$ cat src/rtl/seg_scan_driver.sv
`default_nettype none
// ============================================================================
//  Module   : seg_scan_driver
//  Purpose  : Binary-to-BCD conversion (sequential double-dabble) feeding a
//             multiplexed, time-scanned seven-segment display driver.
//  Options  : define SEG_LZB_EN to enable leading-zero blanking.
//  Revision : 1.0 - initial release
// ============================================================================
module seg_scan_driver #(
   parameter int NUM_DIGITS = 4,
   parameter int BIN_W      = 16,
   parameter int DWELL      = 10000
) (
   input  logic                  clk,
   input  logic                  rst_n,
   input  logic                  in_valid,
   output logic                  in_ready,
   input  logic [BIN_W-1:0]      in_value,
   input  logic [NUM_DIGITS-1:0] dp_mask,
   output logic [NUM_DIGITS-1:0] an,
   output logic [7:0]            seg,
   output logic                  overflow
);

   // Decimal digits needed for the widest binary input: floor(BIN_W*log10(2))+1.
   // BIN_W*3/10 never lands on the wrong side of the floor for legal widths.
   localparam int c_BIN_DIGITS = (BIN_W * 3) / 10 + 1;
   // BCD shift register is at least as wide as the display so slices stay legal.
   localparam int c_BCD_DIGITS = (c_BIN_DIGITS > NUM_DIGITS) ? c_BIN_DIGITS : NUM_DIGITS;
   localparam int c_BCD_W      = 4 * c_BCD_DIGITS;
   localparam int c_CNT_W      = $clog2(BIN_W);
   localparam int c_IDX_W      = (NUM_DIGITS > 1) ? $clog2(NUM_DIGITS) : 1;
   localparam int c_DWELL_W    = $clog2(DWELL);

   localparam logic [c_CNT_W-1:0]   c_CNT_LAST   = c_CNT_W'(BIN_W - 1);
   localparam logic [c_DWELL_W-1:0] c_DWELL_LAST = c_DWELL_W'(DWELL - 1);
   localparam logic [c_IDX_W-1:0]   c_IDX_TOP    = c_IDX_W'(NUM_DIGITS - 1);

   localparam logic [1:0] c_IDLE   = 2'd0;
   localparam logic [1:0] c_SHIFT  = 2'd1;
   localparam logic [1:0] c_COMMIT = 2'd2;

   // conversion state
   logic [1:0]              r_state;
   logic [BIN_W-1:0]        r_bin;
   logic [c_BCD_W-1:0]      r_bcd;
   logic [c_CNT_W-1:0]      r_cnt;
   logic [NUM_DIGITS-1:0]   r_dp_cap;

   // display state
   logic [4*NUM_DIGITS-1:0] r_disp;
   logic [NUM_DIGITS-1:0]   r_dp;
   logic                    r_ovf;
   logic [c_DWELL_W-1:0]    r_dwell;
   logic [c_IDX_W-1:0]      r_idx;
   logic [NUM_DIGITS-1:0]   r_an;
   logic [7:0]              r_seg;

   logic [c_BCD_W-1:0]      w_adj;
   logic                    w_unused_top;
   logic                    w_ovf;
   logic [NUM_DIGITS-1:0]   w_blank;
   logic [NUM_DIGITS-1:0]   w_onehot;
   logic [3:0]              w_digit;
   logic                    w_dp_on;
   logic                    w_blank_cur;
   logic [6:0]              w_abcdefg;

   // Double-dabble correction: every BCD nibble of 5 or more gets +3 before the shift.
   generate
      for (genvar g = 0; g < c_BCD_DIGITS; g++) begin : g_dabble
         assign w_adj[4*g +: 4] = (r_bcd[4*g +: 4] >= 4'd5) ? (r_bcd[4*g +: 4] + 4'd3)
                                                           : r_bcd[4*g +: 4];
      end
   endgenerate

   // The top bit shifts out of the register; the register is sized so it is always zero.
   assign w_unused_top = w_adj[c_BCD_W-1];

   // Any nonzero BCD digit beyond the display width means the value does not fit.
   generate
      if (c_BCD_DIGITS > NUM_DIGITS) begin : g_ovf
         assign w_ovf = |r_bcd[c_BCD_W-1:4*NUM_DIGITS];
      end else begin : g_no_ovf
         assign w_ovf = 1'b0;
      end
   endgenerate

   assign in_ready = (r_state == c_IDLE);

   // Conversion FSM: capture, BIN_W shift cycles, one commit cycle into the display registers.
   always_ff @(posedge clk or negedge rst_n) begin
      if (!rst_n) begin
         r_state  <= c_IDLE;
         r_bin    <= '0;
         r_bcd    <= '0;
         r_cnt    <= '0;
         r_dp_cap <= '0;
         r_disp   <= '0;
         r_dp     <= '0;
         r_ovf    <= 1'b0;
      end else begin
         case (r_state)
            c_IDLE: begin
               if (in_valid) begin
                  r_bin    <= in_value;
                  r_dp_cap <= dp_mask;
                  r_bcd    <= '0;
                  r_cnt    <= '0;
                  r_state  <= c_SHIFT;
               end
            end
            c_SHIFT: begin
               r_bcd <= {w_adj[c_BCD_W-2:0], r_bin[BIN_W-1]};
               r_bin <= {r_bin[BIN_W-2:0], 1'b0};
               r_cnt <= r_cnt + 1'b1;
               if (r_cnt == c_CNT_LAST) begin
                  r_state <= c_COMMIT;
               end
            end
            c_COMMIT: begin
               r_disp  <= r_bcd[4*NUM_DIGITS-1:0];
               r_dp    <= r_dp_cap;
               r_ovf   <= w_ovf;
               r_state <= c_IDLE;
            end
            default: r_state <= c_IDLE;
         endcase
      end
   end

   // Scan timing: dwell counter wraps every DWELL cycles and steps the digit index downward.
   always_ff @(posedge clk or negedge rst_n) begin
      if (!rst_n) begin
         r_dwell <= '0;
         r_idx   <= c_IDX_TOP;
      end else if (r_dwell == c_DWELL_LAST) begin
         r_dwell <= '0;
         r_idx   <= (r_idx == '0) ? c_IDX_TOP : (r_idx - 1'b1);
      end else begin
         r_dwell <= r_dwell + 1'b1;
      end
   end

`ifdef SEG_LZB_EN
   // A digit is a leading zero when it and every digit above it are zero; units never blank.
   generate
      for (genvar g = 0; g < NUM_DIGITS; g++) begin : g_lzb
         if (g == 0) begin : g_units
            assign w_blank[g] = 1'b0;
         end else begin : g_upper
            assign w_blank[g] = ~r_ovf & ~(|r_disp[4*NUM_DIGITS-1:4*g]);
         end
      end
   endgenerate
`else
   assign w_blank = '0;
`endif

   function automatic logic [6:0] f_decode(input logic [3:0] d);
      case (d)
         4'd0:    f_decode = 7'b0000001;
         4'd1:    f_decode = 7'b1001111;
         4'd2:    f_decode = 7'b0010010;
         4'd3:    f_decode = 7'b0000110;
         4'd4:    f_decode = 7'b1001100;
         4'd5:    f_decode = 7'b0100100;
         4'd6:    f_decode = 7'b0100000;
         4'd7:    f_decode = 7'b0001111;
         4'd8:    f_decode = 7'b0000000;
         4'd9:    f_decode = 7'b0000100;
         default: f_decode = 7'b1111111;
      endcase
   endfunction

   // Select the current digit, its dp bit and blanking flag, and build the one-hot enable.
   always_comb begin
      w_digit     = '0;
      w_dp_on     = 1'b0;
      w_blank_cur = 1'b0;
      w_onehot    = '0;
      for (int i = 0; i < NUM_DIGITS; i++) begin
         if (r_idx == c_IDX_W'(i)) begin
            w_digit     = r_disp[4*i +: 4];
            w_dp_on     = r_dp[i];
            w_blank_cur = w_blank[i];
            w_onehot[i] = 1'b1;
         end
      end
   end

   // Segment pattern: dash on overflow, dark when blanked, otherwise the decoded digit.
   always_comb begin
      if (r_ovf) begin
         w_abcdefg = 7'b1111110;
      end else if (w_blank_cur) begin
         w_abcdefg = 7'b1111111;
      end else begin
         w_abcdefg = f_decode(w_digit);
      end
   end

   // Output registers: display lines are glitch-free and dark during reset.
   always_ff @(posedge clk or negedge rst_n) begin
      if (!rst_n) begin
         r_an  <= '0;
         r_seg <= 8'hFF;
      end else begin
         r_an  <= w_onehot;
         r_seg <= {w_abcdefg, ~w_dp_on};
      end
   end

   assign an       = r_an;
   assign seg      = r_seg;
   assign overflow = r_ovf;

endmodule
`default_nettype wire

$ cat config.mk
export PLATFORM = ihp-sg13g2
export DESIGN_NAME = seg_scan_driver
export DESIGN_NICKNAME = d
export VERILOG_FILES = /design/src/rtl/seg_scan_driver.sv
export SDC_FILE = /design/constraint.sdc
export NUM_CORES = 1
export LEC_CHECK = 0
export ABC_AREA = 1
export BUFFER_PORTS_ARGS = -buffer_cell sg13g2_buf_2
export CORE_ASPECT_RATIO = 0.5
export CORE_MARGIN = 18
export CORE_UTILIZATION = 27
export DETAILED_ROUTE_END_ITERATION = 10
export GPL_TIMING_DRIVEN = 0
export REMOVE_ABC_BUFFERS = 1
export SYNTH_ARGS = -nofsm -noshare
export SYNTH_HDL_FRONTEND = slang
export SYNTH_SLANG_ARGS = --single-unit
$ cat constraint.sdc
create_clock -name clk -period 1.5 [get_ports clk]
set_clock_uncertainty 0.05 [all_clocks]
set_input_delay 0.3 -clock clk [delete_from_list [all_inputs] [get_ports clk]]
set_output_delay 0.3 -clock clk [all_outputs]
set_load 0.01 [all_outputs]
==> summary.txt, run 1 <==
Routing
  • Vias: 3255
  • Wire per inst: between 20 and 25 um
  • Starting DRT DRC Count: between 100 and 150
  • Vias per cell: approximately 6
  • First-pass iteration count of the detailed router: 4
  • Routed wire length: roughly 13000 um
  • DRC viols: 0
  • Routed Antenna Nets: 0

Worst setup path
  • Crit path capture type: register
  • Worst setup path class: register to register
  • Critical Path AT: roughly 1.5 ns
  • Type of origin of the critical path: register
  • Crit Path Max Fanout: 8
  • Critical Path RT: 1.62 ns

STA
  • Minimum clock period: about 1.4 ns
  • Final hold violations: 0
  • Max-fanout violation count: 1
  • Worst-Margin Slew: between 0.2 and 0.3 ns
  • TNS Setup: 0 ns
  • Final setup viols: 0
  • Period utilization: 91.2%
  • Rel. slew slack: 90.0%
  • Pins Over Slew Limit: 0
  • Fmax: 731 MHz
  • RSZ-0062 raised after global routing: no

GRT
  • Initial antenna violation count: 0
  • Vias in the first global route: approximately 3400
  • GRT overflow: 0
  • Overall routing resource usage: roughly 4.3%
  • Global-route wire length before repair: 21500 um
  • Largest net degree at the start of global routing: 17

Placed design
  • I/O Buffers: 36
  • Cells after DPL: 530
  • Placed inst area: between 8000 and 9000 um^2
  • Dpl hpwl: between 10000 and 15000 um
  • Final Wtd Congestion: ~0.47

Cells and area
  • # fillers: approximately 1800
  • Footprint of the multi-input gates: about 2500 um^2
  • Final #Nets: around 570
  • Post-route insts no fill: 548
  • Antenna cells: 0
  • Layout area overhead: 17.0%
  • Reg area: 4650 um^2
  • Leading cell type in the layout, fill and taps excluded: dfrbpq_1
  • Cell area after layout: approximately 9000 um^2
  • Most frequent cells in the layout: 95 x dfrbpq_1, 73 x inv_1, 63 x nand2_1
  • Share of cells above drive strength 1: 12.2%

Die
  • Die Y: about 160 um
  • Die ar.: approximately 43000 um^2
  • Die W: 275 um
  • N_taps: 0
  • Site row count: 31
  • Initial core utilization: between 20 and 30%
  • Ports: 37
  • Core Area: 27900 um^2

Clocking
  • Longest Clk Path Bufs: 2
  • Worst-Skew Late Latency: approximately 0.30 ns
  • Clock root buffer: buf_8
  • Num Clock Sinks: 95
  • Hold buffers post-CTS: 0
  • CTS clock-pin slew for the worst setup and hold paths: approximately 0.030 ns
  • TritonCTS clock tree: built
  • # Post-CTS Setup Buffers: 0
  • Htree depth: 4
  • CTS buffer count: 17

Yosys
  • Yosys Warn Count: 1
  • Cells after Synth: approximately 470
  • Simple-gate share of the synthesized area: ~17%
  • Primary FF master, synth: dfrbpq_1
  • Post-synthesis mux area share: less than 1%
  • XOR/XNOR Fraction of Synth Area: ~1.9%
  • Sequential area share after synthesis: 60.5%
  • #FFs+latches synth: 95
  • Compound-Gate Fraction of Synth Area: between 10% and 20%
  • Post-synth cell types: 25
  • Main combinational cell family by area after synthesis: simple AND/OR/NAND/NOR gates
  • Avg Synthesized Cell Area: between 15 and 20 um^2
  • Netlist Area Pre-Place: just under 8000 um^2

Power and ir drop
  • Leakage Power: 1240 nW
  • Cell Pwr Density: 992 nW/um^2
  • Total power: 0.00892 W
  • VDD IR max: between 10 and 15 mV

Min path
  • HP Class: input pin to register

Status
  • Failing checks: fanout limit
  • Outcome: finished with violations

Run
  • Max cap viols: 0
## logic make-up (layout without fill, tap and decap cells)
logic type             after synthesis  in the layout
multiplexers                         3              3
AND/OR/NAND/NOR                    162            162
AO/OA/AOI/OAI                      108            108
buffers and inverters               88            170
flip-flops                          95             95
XOR/XNOR                            10             10
## synth_stat cells (7+ instances only)
master / count / share of area, %
a21oi_1: 24 / 2.8
a22oi_1: 22 / 3.1
buf_1: 14 / 1.3
dfrbpq_1: 95 / 61
inv_1: 72 / 5.1
nand2_1: 64 / 6.0
nand2b_1: 7 / 0.83
nand3_1: 11 / 1.3
nor2_1: 52 / 4.9
nor3_1: 9 / 1.1
o21ai_1: 61 / 7.2
xnor2_1: 7 / 1.3
## worst paths after layout
path / depth (start not counted) / to / startpoint / slack, ns
setup / recovery: 7 / r_disp[5]$_DFFE_PN0P_ / r_state[1]$_DFFE_PN0P_ / 0.13
hold / removal: 3 / r_dp_cap[3]$_DFFE_PN0P_ / dp_mask[3] / 0.12
setup reg to reg: 7 / r_disp[5]$_DFFE_PN0P_ / r_state[1]$_DFFE_PN0P_ / 0.13
hold reg to reg: 1 / r_dwell[0]$_DFF_PN0_ / r_dwell[0]$_DFF_PN0_ / 0.23
max in group asynchronous: 4 / r_cnt[0]$_DFFE_PN0P_ / rst_n / 0.55
min in group asynchronous: 2 / r_state[1]$_DFFE_PN0P_ / rst_n / 0.28
## area by class of cell
class / instances / share of cell area, %
Clock buffer: 17 / 8.33
Clock inverter: 1 / 0.0605
Inverter: 74 / 4.52
Multi-Input combinational cell: 283 / 28.1
Sequential cell: 95 / 51.8
Timing Repair Buffer: 78 / 7.20
## power breakdown
group	switching [W]	internal, W
combinational	0.00113	0.000682
sequential	0.000262	0.00451
clock	0.000739	0.00160
total	0.00213	0.00678
## metal layers
layer	global-route usage (%)	part of all wire, %	routed length (um)
Metal2	11.1	56	7580
Metal5	0	0	0
Metal4	0	0.39	53
Metal3	6.77	43	5810
## metrics by stage
stage / utilization, % / hold slack [ns] / setup WS, ns
2_1_floorplan: - / 0.208 / -0.256
3_3_place_gp: 28.4 / 0.218 / -1.16
3_5_place_dp: 29.5 / 0.224 / -0.203
4_1_cts: 32.2 / 0.106 / 0.0443
5_1_grt: 32.2 / 0.101 / 0.00220
6_report: 32.2 / 0.124 / 0.132
## critical path: stages, from the launching register on
cell	delay (ns)
dfrbpq_1	0.20
inv_1	0.06
nor2_1	0.10
buf_1	0.13
buf_1	0.13
buf_1	0.19
buf_1	0.20
mux2_1	0.19
## state kept, by name (all words and copies together) (netlist names), 8 cells and up
signal   cells
r_bcd       20
r_bin       16
r_disp      16
r_dwell     14
seg          8
## repair_timing
item,in CTS,in global routing
setup endpoints to repair,8,12
gates cloned,0,0
gates resized for setup,2,4
Note: power is estimated with default switching activity, not from simulation.
==> run 2, diff against run 1 <==
--- a/config.mk
+++ b/config.mk
@@ -11,7 +11,6 @@
 export CORE_MARGIN = 18
 export CORE_UTILIZATION = 27
 export DETAILED_ROUTE_END_ITERATION = 10
-export GPL_TIMING_DRIVEN = 0
 export REMOVE_ABC_BUFFERS = 1
 export SYNTH_ARGS = -nofsm -noshare
 export SYNTH_HDL_FRONTEND = slang
==> constraint.sdc (replaced) <==
create_clock -name clk -period 1.5 [get_ports clk]
set_clock_uncertainty 0.05 [all_clocks]
set_input_delay 0.075 -clock clk [delete_from_list [all_inputs] [get_ports clk]]
set_output_delay 0.075 -clock clk [all_outputs]
set_load 0.01 [all_outputs]
==> run 2 against run 1 <==
  * The flow still finishes with violations (fanout limit)
  * Sequential share of layout area shrank 1.7 points
  * Cell area rose by 3.5%
  * Combinational power hardly changed
  * Sequential power hardly changed
  * Clock power about the same
  * Non-clock buffer count is 23 higher
  * Critical endpoint is now r_dwell[13]$_DFF_PN0_
  * Critical path depth rose by 1
  * First-iteration DRC count up 40%
  * Register-to-register slack improved by 0.06 ns
  * Total power down 0.18%
  * Core utilization is 1.1 points higher
  * Final cell count increased by 4.2%
==> summary.txt, run 2 (synthesized netlist as in run 1, its figures left out) <==
GRT
  • GRT overflow: 0 (unchanged)
  • Largest net degree at the start of global routing: 17 (unchanged)
  • Overall routing resource usage: 4.11% (-0.22 points)
  • Global-route wire length before repair: 20600 um (-4.2%)
  • Vias in the first global route: 3367 (-0.18%)
  • Initial antenna violation count: 0 (unchanged)

Worst setup path
  • Most common cell on crit path: nor3_2
  • Flop2flop setup slack: 0.19 ns (+0.06 ns)
  • Critical path's largest stage delay: 0.21 ns (about the same)
  • Crit path max-delay cell type: dfrbpq_1
  • Critical Path AT: 1.44 ns (-0.05 ns)
  • Crit path cell chain: nand2_2 > nor3_2 > nand4_1 > buf_2 > nor3_2 > nand3_1 > nand2_1 > nor2b_2
  • RR Endpoint: r_dwell[13]$_DFF_PN0_
  • Critical Path RT: 1.63 ns (about the same)
  • Crit Path Max Fanout: 5 (-3)
  • CP bufs+invs: 1 (-4)
  • Worst setup path class: register to register
  • Worst r2r path cells: 8 (+1)
  • Top delay family on crit path: simple AND/OR/NAND/NOR gates
  • Crit path capture type: register
  • Reg2reg start: r_dwell[0]$_DFF_PN0_
  • Type of origin of the critical path: register

Clocking
  • Clock root buffer: buf_8
  • CTS clock-pin slew for the worst setup and hold paths: 0.03 ns (about the same)
  • TritonCTS clock tree: built
  • Worst-Skew Late Latency: 0.30 ns (about the same)
  • Num Clock Sinks: 95 (unchanged)
  • Htree depth: 4 (unchanged)
  • Longest Clk Path Bufs: 2 (unchanged)
  • CTS buffer count: 17 (unchanged)

Cells and area
  • Max FFs per register: 20 (unchanged)
  • Fin util: 33.4% (+1.1 points)
  • Share of cells above drive strength 1: 12.1% (-0.14 points)
  • Largest regs: r_bcd x20, r_bin x16, r_disp x16
  • Most frequent cells in the layout: 95 x dfrbpq_1, 73 x inv_1, 63 x nand2_1
  • Leading cell type in the layout, fill and taps excluded: dfrbpq_1
  • Layout area overhead: 21.1%
  • Most flop-heavy register: r_bcd
  • Final #Nets: 595 (+4.0%)
  • # fillers: 1795 (+0.56%)
  • Antenna cells: 0 (unchanged)

STA
  • Hold_ws: 0.00690 ns (-0.117 ns)
  • Fmax: 766 MHz (+4.8%)
  • Worst-Margin Slew: 0.337 ns (+0.0866 ns)
  • Rel. slew slack: 86.6% (-3.5 points)
  • RSZ-0062 raised after global routing: no
  • Pins Over Slew Limit: 0 (unchanged)
  • Minimum clock period: 1.31 ns (-0.0621 ns)
  • Max-fanout violation count: 1 (unchanged)
  • Final hold violations: 0 (unchanged)
  • Period utilization: 87.1% (-4.1 points)
  • Final setup viols: 0 (unchanged)

Die
  • Die ar.: 42700 um^2 (unchanged)
  • Die Y: 155 um (unchanged)
  • Core Area: 27900 um^2 (unchanged)
  • Site row count: 31 (unchanged)
  • N_taps: 0 (unchanged)
  • Die W: 275 um (unchanged)
  • Initial core utilization: 27.6% (unchanged)
  • Ports: 37 (unchanged)

Routing
  • Routed wire length: 12700 um (-5.5%)
  • Vias per cell: 5.76 (-3.1%)
  • Metal4 wire length: 98 um (+85%)
  • First-pass iteration count of the detailed router: 4 (unchanged)
  • Wire per inst: 22.2 um (-9.3%)
  • DRT Metal2 WL: 7110 um (-6.2%)
  • DRC viols: 0 (unchanged)
  • Routed Antenna Nets: 0 (unchanged)
  • Metal3 wire len: 5490 um (-5.4%)
  • Starting DRT DRC Count: 174 (+40%)
  • Vias: 3287 (+0.98%)

Power and ir drop
  • Combinational Power Share: 20.3% (about the same)
  • Cell Pwr Density: 956 nW/um^2 (-3.5%)
  • Internal: 0.00680 W (+0.24%)
  • Sequential Power Share: 53.6% (about the same)
  • Clock power frac: 26.1% (about the same)
  • Leakage Power: 1220 nW (-1.5%)
  • Switch share: 23.6% (-0.32 points)
  • VDD IR max: 20.7 mV (+38%)
  • Switching power: 0.00210 W (-1.5%)
  • Total power: 0.00890 W (-0.18%)

Placed design
  • Final Wtd Congestion: 0.467 (-0.36%)
  • Dpl hpwl: 9640 um (-4.2%)
  • I/O Buffers: 36 (unchanged)

Min path
  • WHS Endpoint: r_bin[4]$_DFFE_PN0P_
  • Hold wc startpoint: in_value[4]
  • Worst hold path depth: 4 (+1)
  • HP Class: input pin to register

Status
  • Outcome: finished with violations
  • Failing checks: fanout limit

Run
  • Max cap viols: 0 (unchanged)
[run 2: what timing repair did]
action	4_1_cts	5_1_grt
hold buffers	17	0
setup endpoints to repair	0	4
endpoints found under the hold margin	17	0
gates resized for setup	0	1
setup buffers	0	2
[run 2: power by group through the flow]
stage | sequential [W] | clock [W] | combinational, W
final | 0.00477 | 0.00232 | 0.00181
after global routing | 0.00483 | 0.00245 | 0.00209
after CTS | 0.00477 | 0.00236 | 0.00181
after detailed placement | 0.00480 | 0 | 0.00176
after global placement | 0.00479 | 0 | 0.00172
after floorplan | 0.00472 | 0 | 0.00121
[run 2: per-layer routing]
layer,GRT usage (%),vias up,part of all wire (%)
Metal4,0,0,0.77
Metal5,0,-,0
Metal3,6.38,28,43
Metal1,-,1793,-
Metal2,10.6,1466,56
[run 2: layout make-up]
| cell class | count | area (um^2) | share of cell area [%] |
|---|---|---|---|
| sequential | 95 | 4650 | 50.0 |
| multi-input combinational | 283 | 2530 | 27.2 |
| clock buffer | 17 | 749 | 8.05 |
| timing repair buffer | 101 | 962 | 10.3 |
| clock inverter | 1 | 5.44 | 0.0585 |
| inverter | 74 | 406 | 4.37 |
[run 2: worst max path at each step]
stage / start / to / slack (ns) / cells after the start
6_report: r_dwell[0]$_DFF_PN0_ / r_dwell[13]$_DFF_PN0_ / 0.19 / 8
5_1_grt: r_idx[0]$_DFFE_PN1P_ / seg[4]$_DFF_PN1_ / 0.02 / 10
4_1_cts: r_dwell[0]$_DFF_PN0_ / r_dwell[13]$_DFF_PN0_ / 0.17 / 7
3_5_place_dp: r_dwell[0]$_DFF_PN0_ / r_dwell[13]$_DFF_PN0_ / 0.15 / 7
3_3_place_gp: r_idx[0]$_DFFE_PN1P_ / seg[4]$_DFF_PN1_ / 0.24 / 9
2_1_floorplan: r_state[0]$_DFFE_PN0P_ / r_cnt[1]$_DFFE_PN0P_ / -0.17 / 5
[run 2: through the flow]
stage	instances	area (um^2)	setup TNS [ns]	setup WS, ns
2_1_floorplan	452	7590	-2.40	-0.167
3_3_place_gp	534	8250	0	0.244
3_5_place_dp	534	8250	0	0.146
4_1_cts	569	9290	0	0.170
5_1_grt	571	9310	0	0.0179
6_report	571	9310	0	0.194
[run 2: worst register-to-register path, stage delays in order, from the launching register on]
cell	delay [ns]
dfrbpq_1	0.21
nand2_2	0.09
nor3_2	0.15
nand4_1	0.15
buf_2	0.13
nor3_2	0.12
nand3_1	0.13
nand2_1	0.06
nor2b_2	0.10
==> run 3, diff against run 2 <==
--- a/config.mk
+++ b/config.mk
@@ -5,7 +5,6 @@
 export SDC_FILE = /design/constraint.sdc
 export NUM_CORES = 1
 export LEC_CHECK = 0
-export ABC_AREA = 1
 export BUFFER_PORTS_ARGS = -buffer_cell sg13g2_buf_2
 export CORE_ASPECT_RATIO = 0.5
 export CORE_MARGIN = 18
==> run 3 against run 2 <==
  * The run still ends with fanout limit unresolved
  * Via count fell by 3.5%
  * Sequential power up 1%
  * Final cell count is 11% lower
  * Global-route usage about the same
  * Cell area grew 2.3%
  * Sequential cell count did not move
  * Sequential share of layout area is 1.1 points lower
  * Total power is 3.3% lower
  * Critical path depth is 3 lower
  * Core utilization increased by 0.087 points
  * Critical path type unchanged
  * Critical endpoint is now seg[2]$_DFF_PN1_
  * Largest cell class unchanged
  * Highest routed layer unchanged
==> summary.txt, run 3 <==
Status
  • Outcome: finished with violations
  • Failing checks: fanout limit

Yosys
  • Yosys Warn Count: 1 (unchanged)
  • Dominant cell type by area after synthesis: dfrbpq_1
  • Synth cell count leaders: 95 x dfrbpq_1, 43 x o21ai_1, 38 x a22oi_1, 26 x inv_1, 25 x mux2_1
  • Cells after Synth: 410 (-12%)
  • Sequential area share after synthesis: 58.2% (-2.4 points)
  • Top-count cell post-synth: dfrbpq_1
  • Post-synth cell types: 31 (+24%)
  • Primary FF master, synth: dfrbpq_1
  • Avg Synthesized Cell Area: 19.5 um^2 (+18%)
  • Synth top area cells: dfrbpq_1 58%, mux2_1 5.7%, a22oi_1 5.2%
  • Netlist Area Pre-Place: 8000 um^2 (+4.1%)
  • #FFs+latches synth: 95 (unchanged)
  • Synth top area share: 58.2% (-2.4 points)

Clocking
  • CTS buffer count: 17 (unchanged)
  • Clock root buffer: buf_8
  • TritonCTS clock tree: built
  • Num Clock Sinks: 95 (unchanged)
  • Longest Clk Path Bufs: 2 (unchanged)
  • Worst-Skew Late Latency: 0.30 ns (about the same)
  • PostCTS Resize Cnt: 0 (unchanged)
  • # Post-CTS Setup Buffers: 0 (unchanged)
  • Hold buffers post-CTS: 20 (+3)
  • CTS clock-pin slew for the worst setup and hold paths: 0.03 ns (about the same)
  • Htree depth: 4 (unchanged)

Cells and area
  • Largest regs: r_bcd x20, r_bin x16, r_disp x16
  • Post-route insts no fill: 507 (-11%)
  • Layout area overhead: 19.0%
  • Share of cells above drive strength 1: 12.0% (-0.053 points)
  • Most flop-heavy register: r_bcd
  • Max FFs per register: 20 (unchanged)
  • Most frequent cells in the layout: 95 x dfrbpq_1, 43 x o21ai_1, 41 x buf_1
  • Final #Nets: 531 (-11%)
  • Leading cell type in the layout, fill and taps excluded: dfrbpq_1
  • Antenna cells: 0 (unchanged)

STA
  • Fmax: 796 MHz (+4.0%)
  • RSZ-0062 raised after global routing: no
  • Fin worst setup slack: 0.244 ns (+0.0497 ns)
  • Max-fanout violation count: 1 (unchanged)
  • Rel. slew slack: 87.9% (+1.3 points)
  • Final setup viols: 0 (unchanged)
  • Period utilization: 83.7% (-3.3 points)
  • Final hold violations: 0 (unchanged)
  • Worst-Margin Slew: 0.303 ns (-0.0338 ns)
  • Minimum clock period: 1.26 ns (-0.0497 ns)
  • Pins Over Slew Limit: 0 (unchanged)

Worst setup path
  • Top delay family on crit path: multiplexers
  • Crit path max-delay cell type: mux4_1
  • RR Endpoint: seg[2]$_DFF_PN1_
  • CP bufs+invs: 2 (+1)
  • Crit path cell chain: mux4_1 > buf_1 > inv_1 > nand2_1 > a221oi_1
  • Critical Path RT: 1.61 ns (-0.02 ns)
  • Crit Path Max Fanout: 8 (+3)
  • Type of origin of the critical path: register
  • Critical path's largest stage delay: 0.32 ns (+0.11 ns)
  • Flop2flop setup slack: 0.24 ns (+0.05 ns)
  • Reg2reg start: r_idx[1]$_DFFE_PN1P_
  • Worst setup path class: register to register
  • Worst r2r path cells: 5 (-3)
  • Crit path capture type: register
  • Critical Path AT: 1.36 ns (-0.08 ns)

Power and ir drop
  • Switch share: 22.3% (-1.3 points)
  • Sequential Power Share: 56.0% (+2.4 points)
  • Combinational Power Share: 16.8% (-3.5 points)
  • Switching power: 0.00192 W (-8.6%)
  • Internal: 0.00669 W (-1.6%)
  • Clock power frac: 27.2% (+1.1 points)
  • Cell Pwr Density: 904 nW/um^2 (-5.4%)
  • Leakage Power: 1250 nW (+2.5%)
  • VDD IR max: 9.44 mV (-54%)
  • Total power: 0.00861 W (-3.3%)

Routing
  • First-pass iteration count of the detailed router: 4 (unchanged)
  • Vias per cell: 6.26 (+8.7%)
  • Wire per inst: 25.9 um (+16%)
  • Routed Antenna Nets: 0 (unchanged)
  • Vias: 3172 (-3.5%)
  • Routed wire length: 13100 um (+3.3%)
  • Starting DRT DRC Count: 203 (+17%)
  • DRC viols: 0 (unchanged)

Min path
  • Hold wc startpoint: in_valid
  • HP Class: input pin to register
  • Worst hold path depth: 4 (unchanged)
  • WHS Endpoint: r_cnt[0]$_DFFE_PN0P_

Run
  • Max cap viols: 0 (unchanged)

Placed design
  • I/O Buffers: 36 (unchanged)
  • Final Wtd Congestion: 0.472 (+0.92%)
  • Cells after DPL: 469 (-12%)
  • Pre-CTS WS: 0.257 ns (+0.111 ns)
  • Dpl hpwl: 9570 um (-0.69%)

GRT
  • GRT overflow: 0 (unchanged)
  • Vias in the first global route: 3307 (-1.8%)
  • Overall routing resource usage: 4.11% (-0.0044 points)
  • Global-route wire length before repair: 20900 um (+1.4%)
  • Initial antenna violation count: 0 (unchanged)
  • Largest net degree at the start of global routing: 17 (unchanged)

Die
  • N_taps: 0 (unchanged)
  • Site row count: 31 (unchanged)
  • Die ar.: 44100 um^2 (+3.3%)
  • Die W: 279 um (+1.7%)
  • Initial core utilization: 28.1% (+0.55 points)
  • Ports: 37 (unchanged)
  • Die Y: 158 um (+1.5%)
  • Core Area: 28500 um^2 (+2.0%)
[run 3: cell count changes after synthesis, moves of 10 or more]
cell,previous run,this run
xnor2_1,7,17
nor2_1,52,23
a22oi_1,22,38
mux2_1,3,25
inv_1,72,26
o21ai_1,61,43
nand2_1,64,23
or2_1,0,10
[run 3: worst reg2reg max path: cells and delay by family (launching register included)]
kind | cells | stage delay (ns)
compound gates | 1 | 0.15
buf+inv | 2 | 0.23
flops | 1 | 0.30
mux | 1 | 0.32
simple gates | 1 | 0.06
[run 3: layout make-up]
type | instances | area, um^2
multi-input combinational | 266 | 2960
clock inverter | 1 | 5.44
clock buffer | 17 | 749
fill | 1779 | 18900
timing repair buffer | 102 | 1010
inverter | 26 | 142
sequential | 95 | 4650
[run 3: worst max-delay path by stage]
stage / startpoint / end / slack [ns] / cells past startpoint
finish: r_idx[1]$_DFFE_PN1P_ / seg[2]$_DFF_PN1_ / 0.24 / 5
global route: r_state[1]$_DFFE_PN0P_ / r_bcd[19]$_DFFE_PN0P_ / 0.14 / 5
CTS: r_state[1]$_DFFE_PN0P_ / r_cnt[2]$_DFFE_PN0P_ / 0.24 / 5
detailed placement: r_idx[1]$_DFFE_PN1P_ / seg[2]$_DFF_PN1_ / 0.26 / 5
global placement: r_state[1]$_DFFE_PN0P_ / r_bin[4]$_DFFE_PN0P_ / 0.30 / 5
floorplan: r_state[1]$_DFFE_PN0P_ / overflow$_DFFE_PN0P_ / -0.07 / 2
[run 3: cell families (layout without fill, tap and decap cells)]
logic type                count (synthesis)  count (layout)  synth area share, %
muxes                                    31              31                 8.30
DFF                                      95              95                 58.2
buffers and inverters                    49             146                 4.85
xor gates and xnor gates                 21              21                 3.81
AOI/OAI and AO/OA                       106             106                 13.3
and+or+nand+nor                         108             108                 11.6
[run 3: power by group through the flow]
stage | sequential, W | clock (W) | combinational, W
6_report | 0.00482 | 0.00234 | 0.00144
5_1_grt | 0.00490 | 0.00249 | 0.00163
4_1_cts | 0.00482 | 0.00238 | 0.00145
3_5_place_dp | 0.00485 | 0 | 0.00140
3_3_place_gp | 0.00483 | 0 | 0.00136
2_1_floorplan | 0.00473 | 0 | 0.000974
[run 3: metal layers]
metal | vias up | global-route usage (%) | wire length (um)
Metal5 | - | 0 | 0
Metal4 | 0 | 0 | 87
Metal3 | 21 | 6.33 | 5610
Metal2 | 1434 | 10.6 | 7430
Metal1 | 1717 | - | -
[run 3: metrics by stage]
stage          hold WS (ns)  area, um^2  util [%]  setup TNS (ns)
6_report             0.0628        9520      33.4               0
5_1_grt              0.0828        9520      33.4               0
4_1_cts              0.0497        9520      33.4               0
3_5_place_dp          0.215        8440      29.6               0
3_3_place_gp          0.216        8440      29.6               0
2_1_floorplan         0.122        7750         -           -1.44
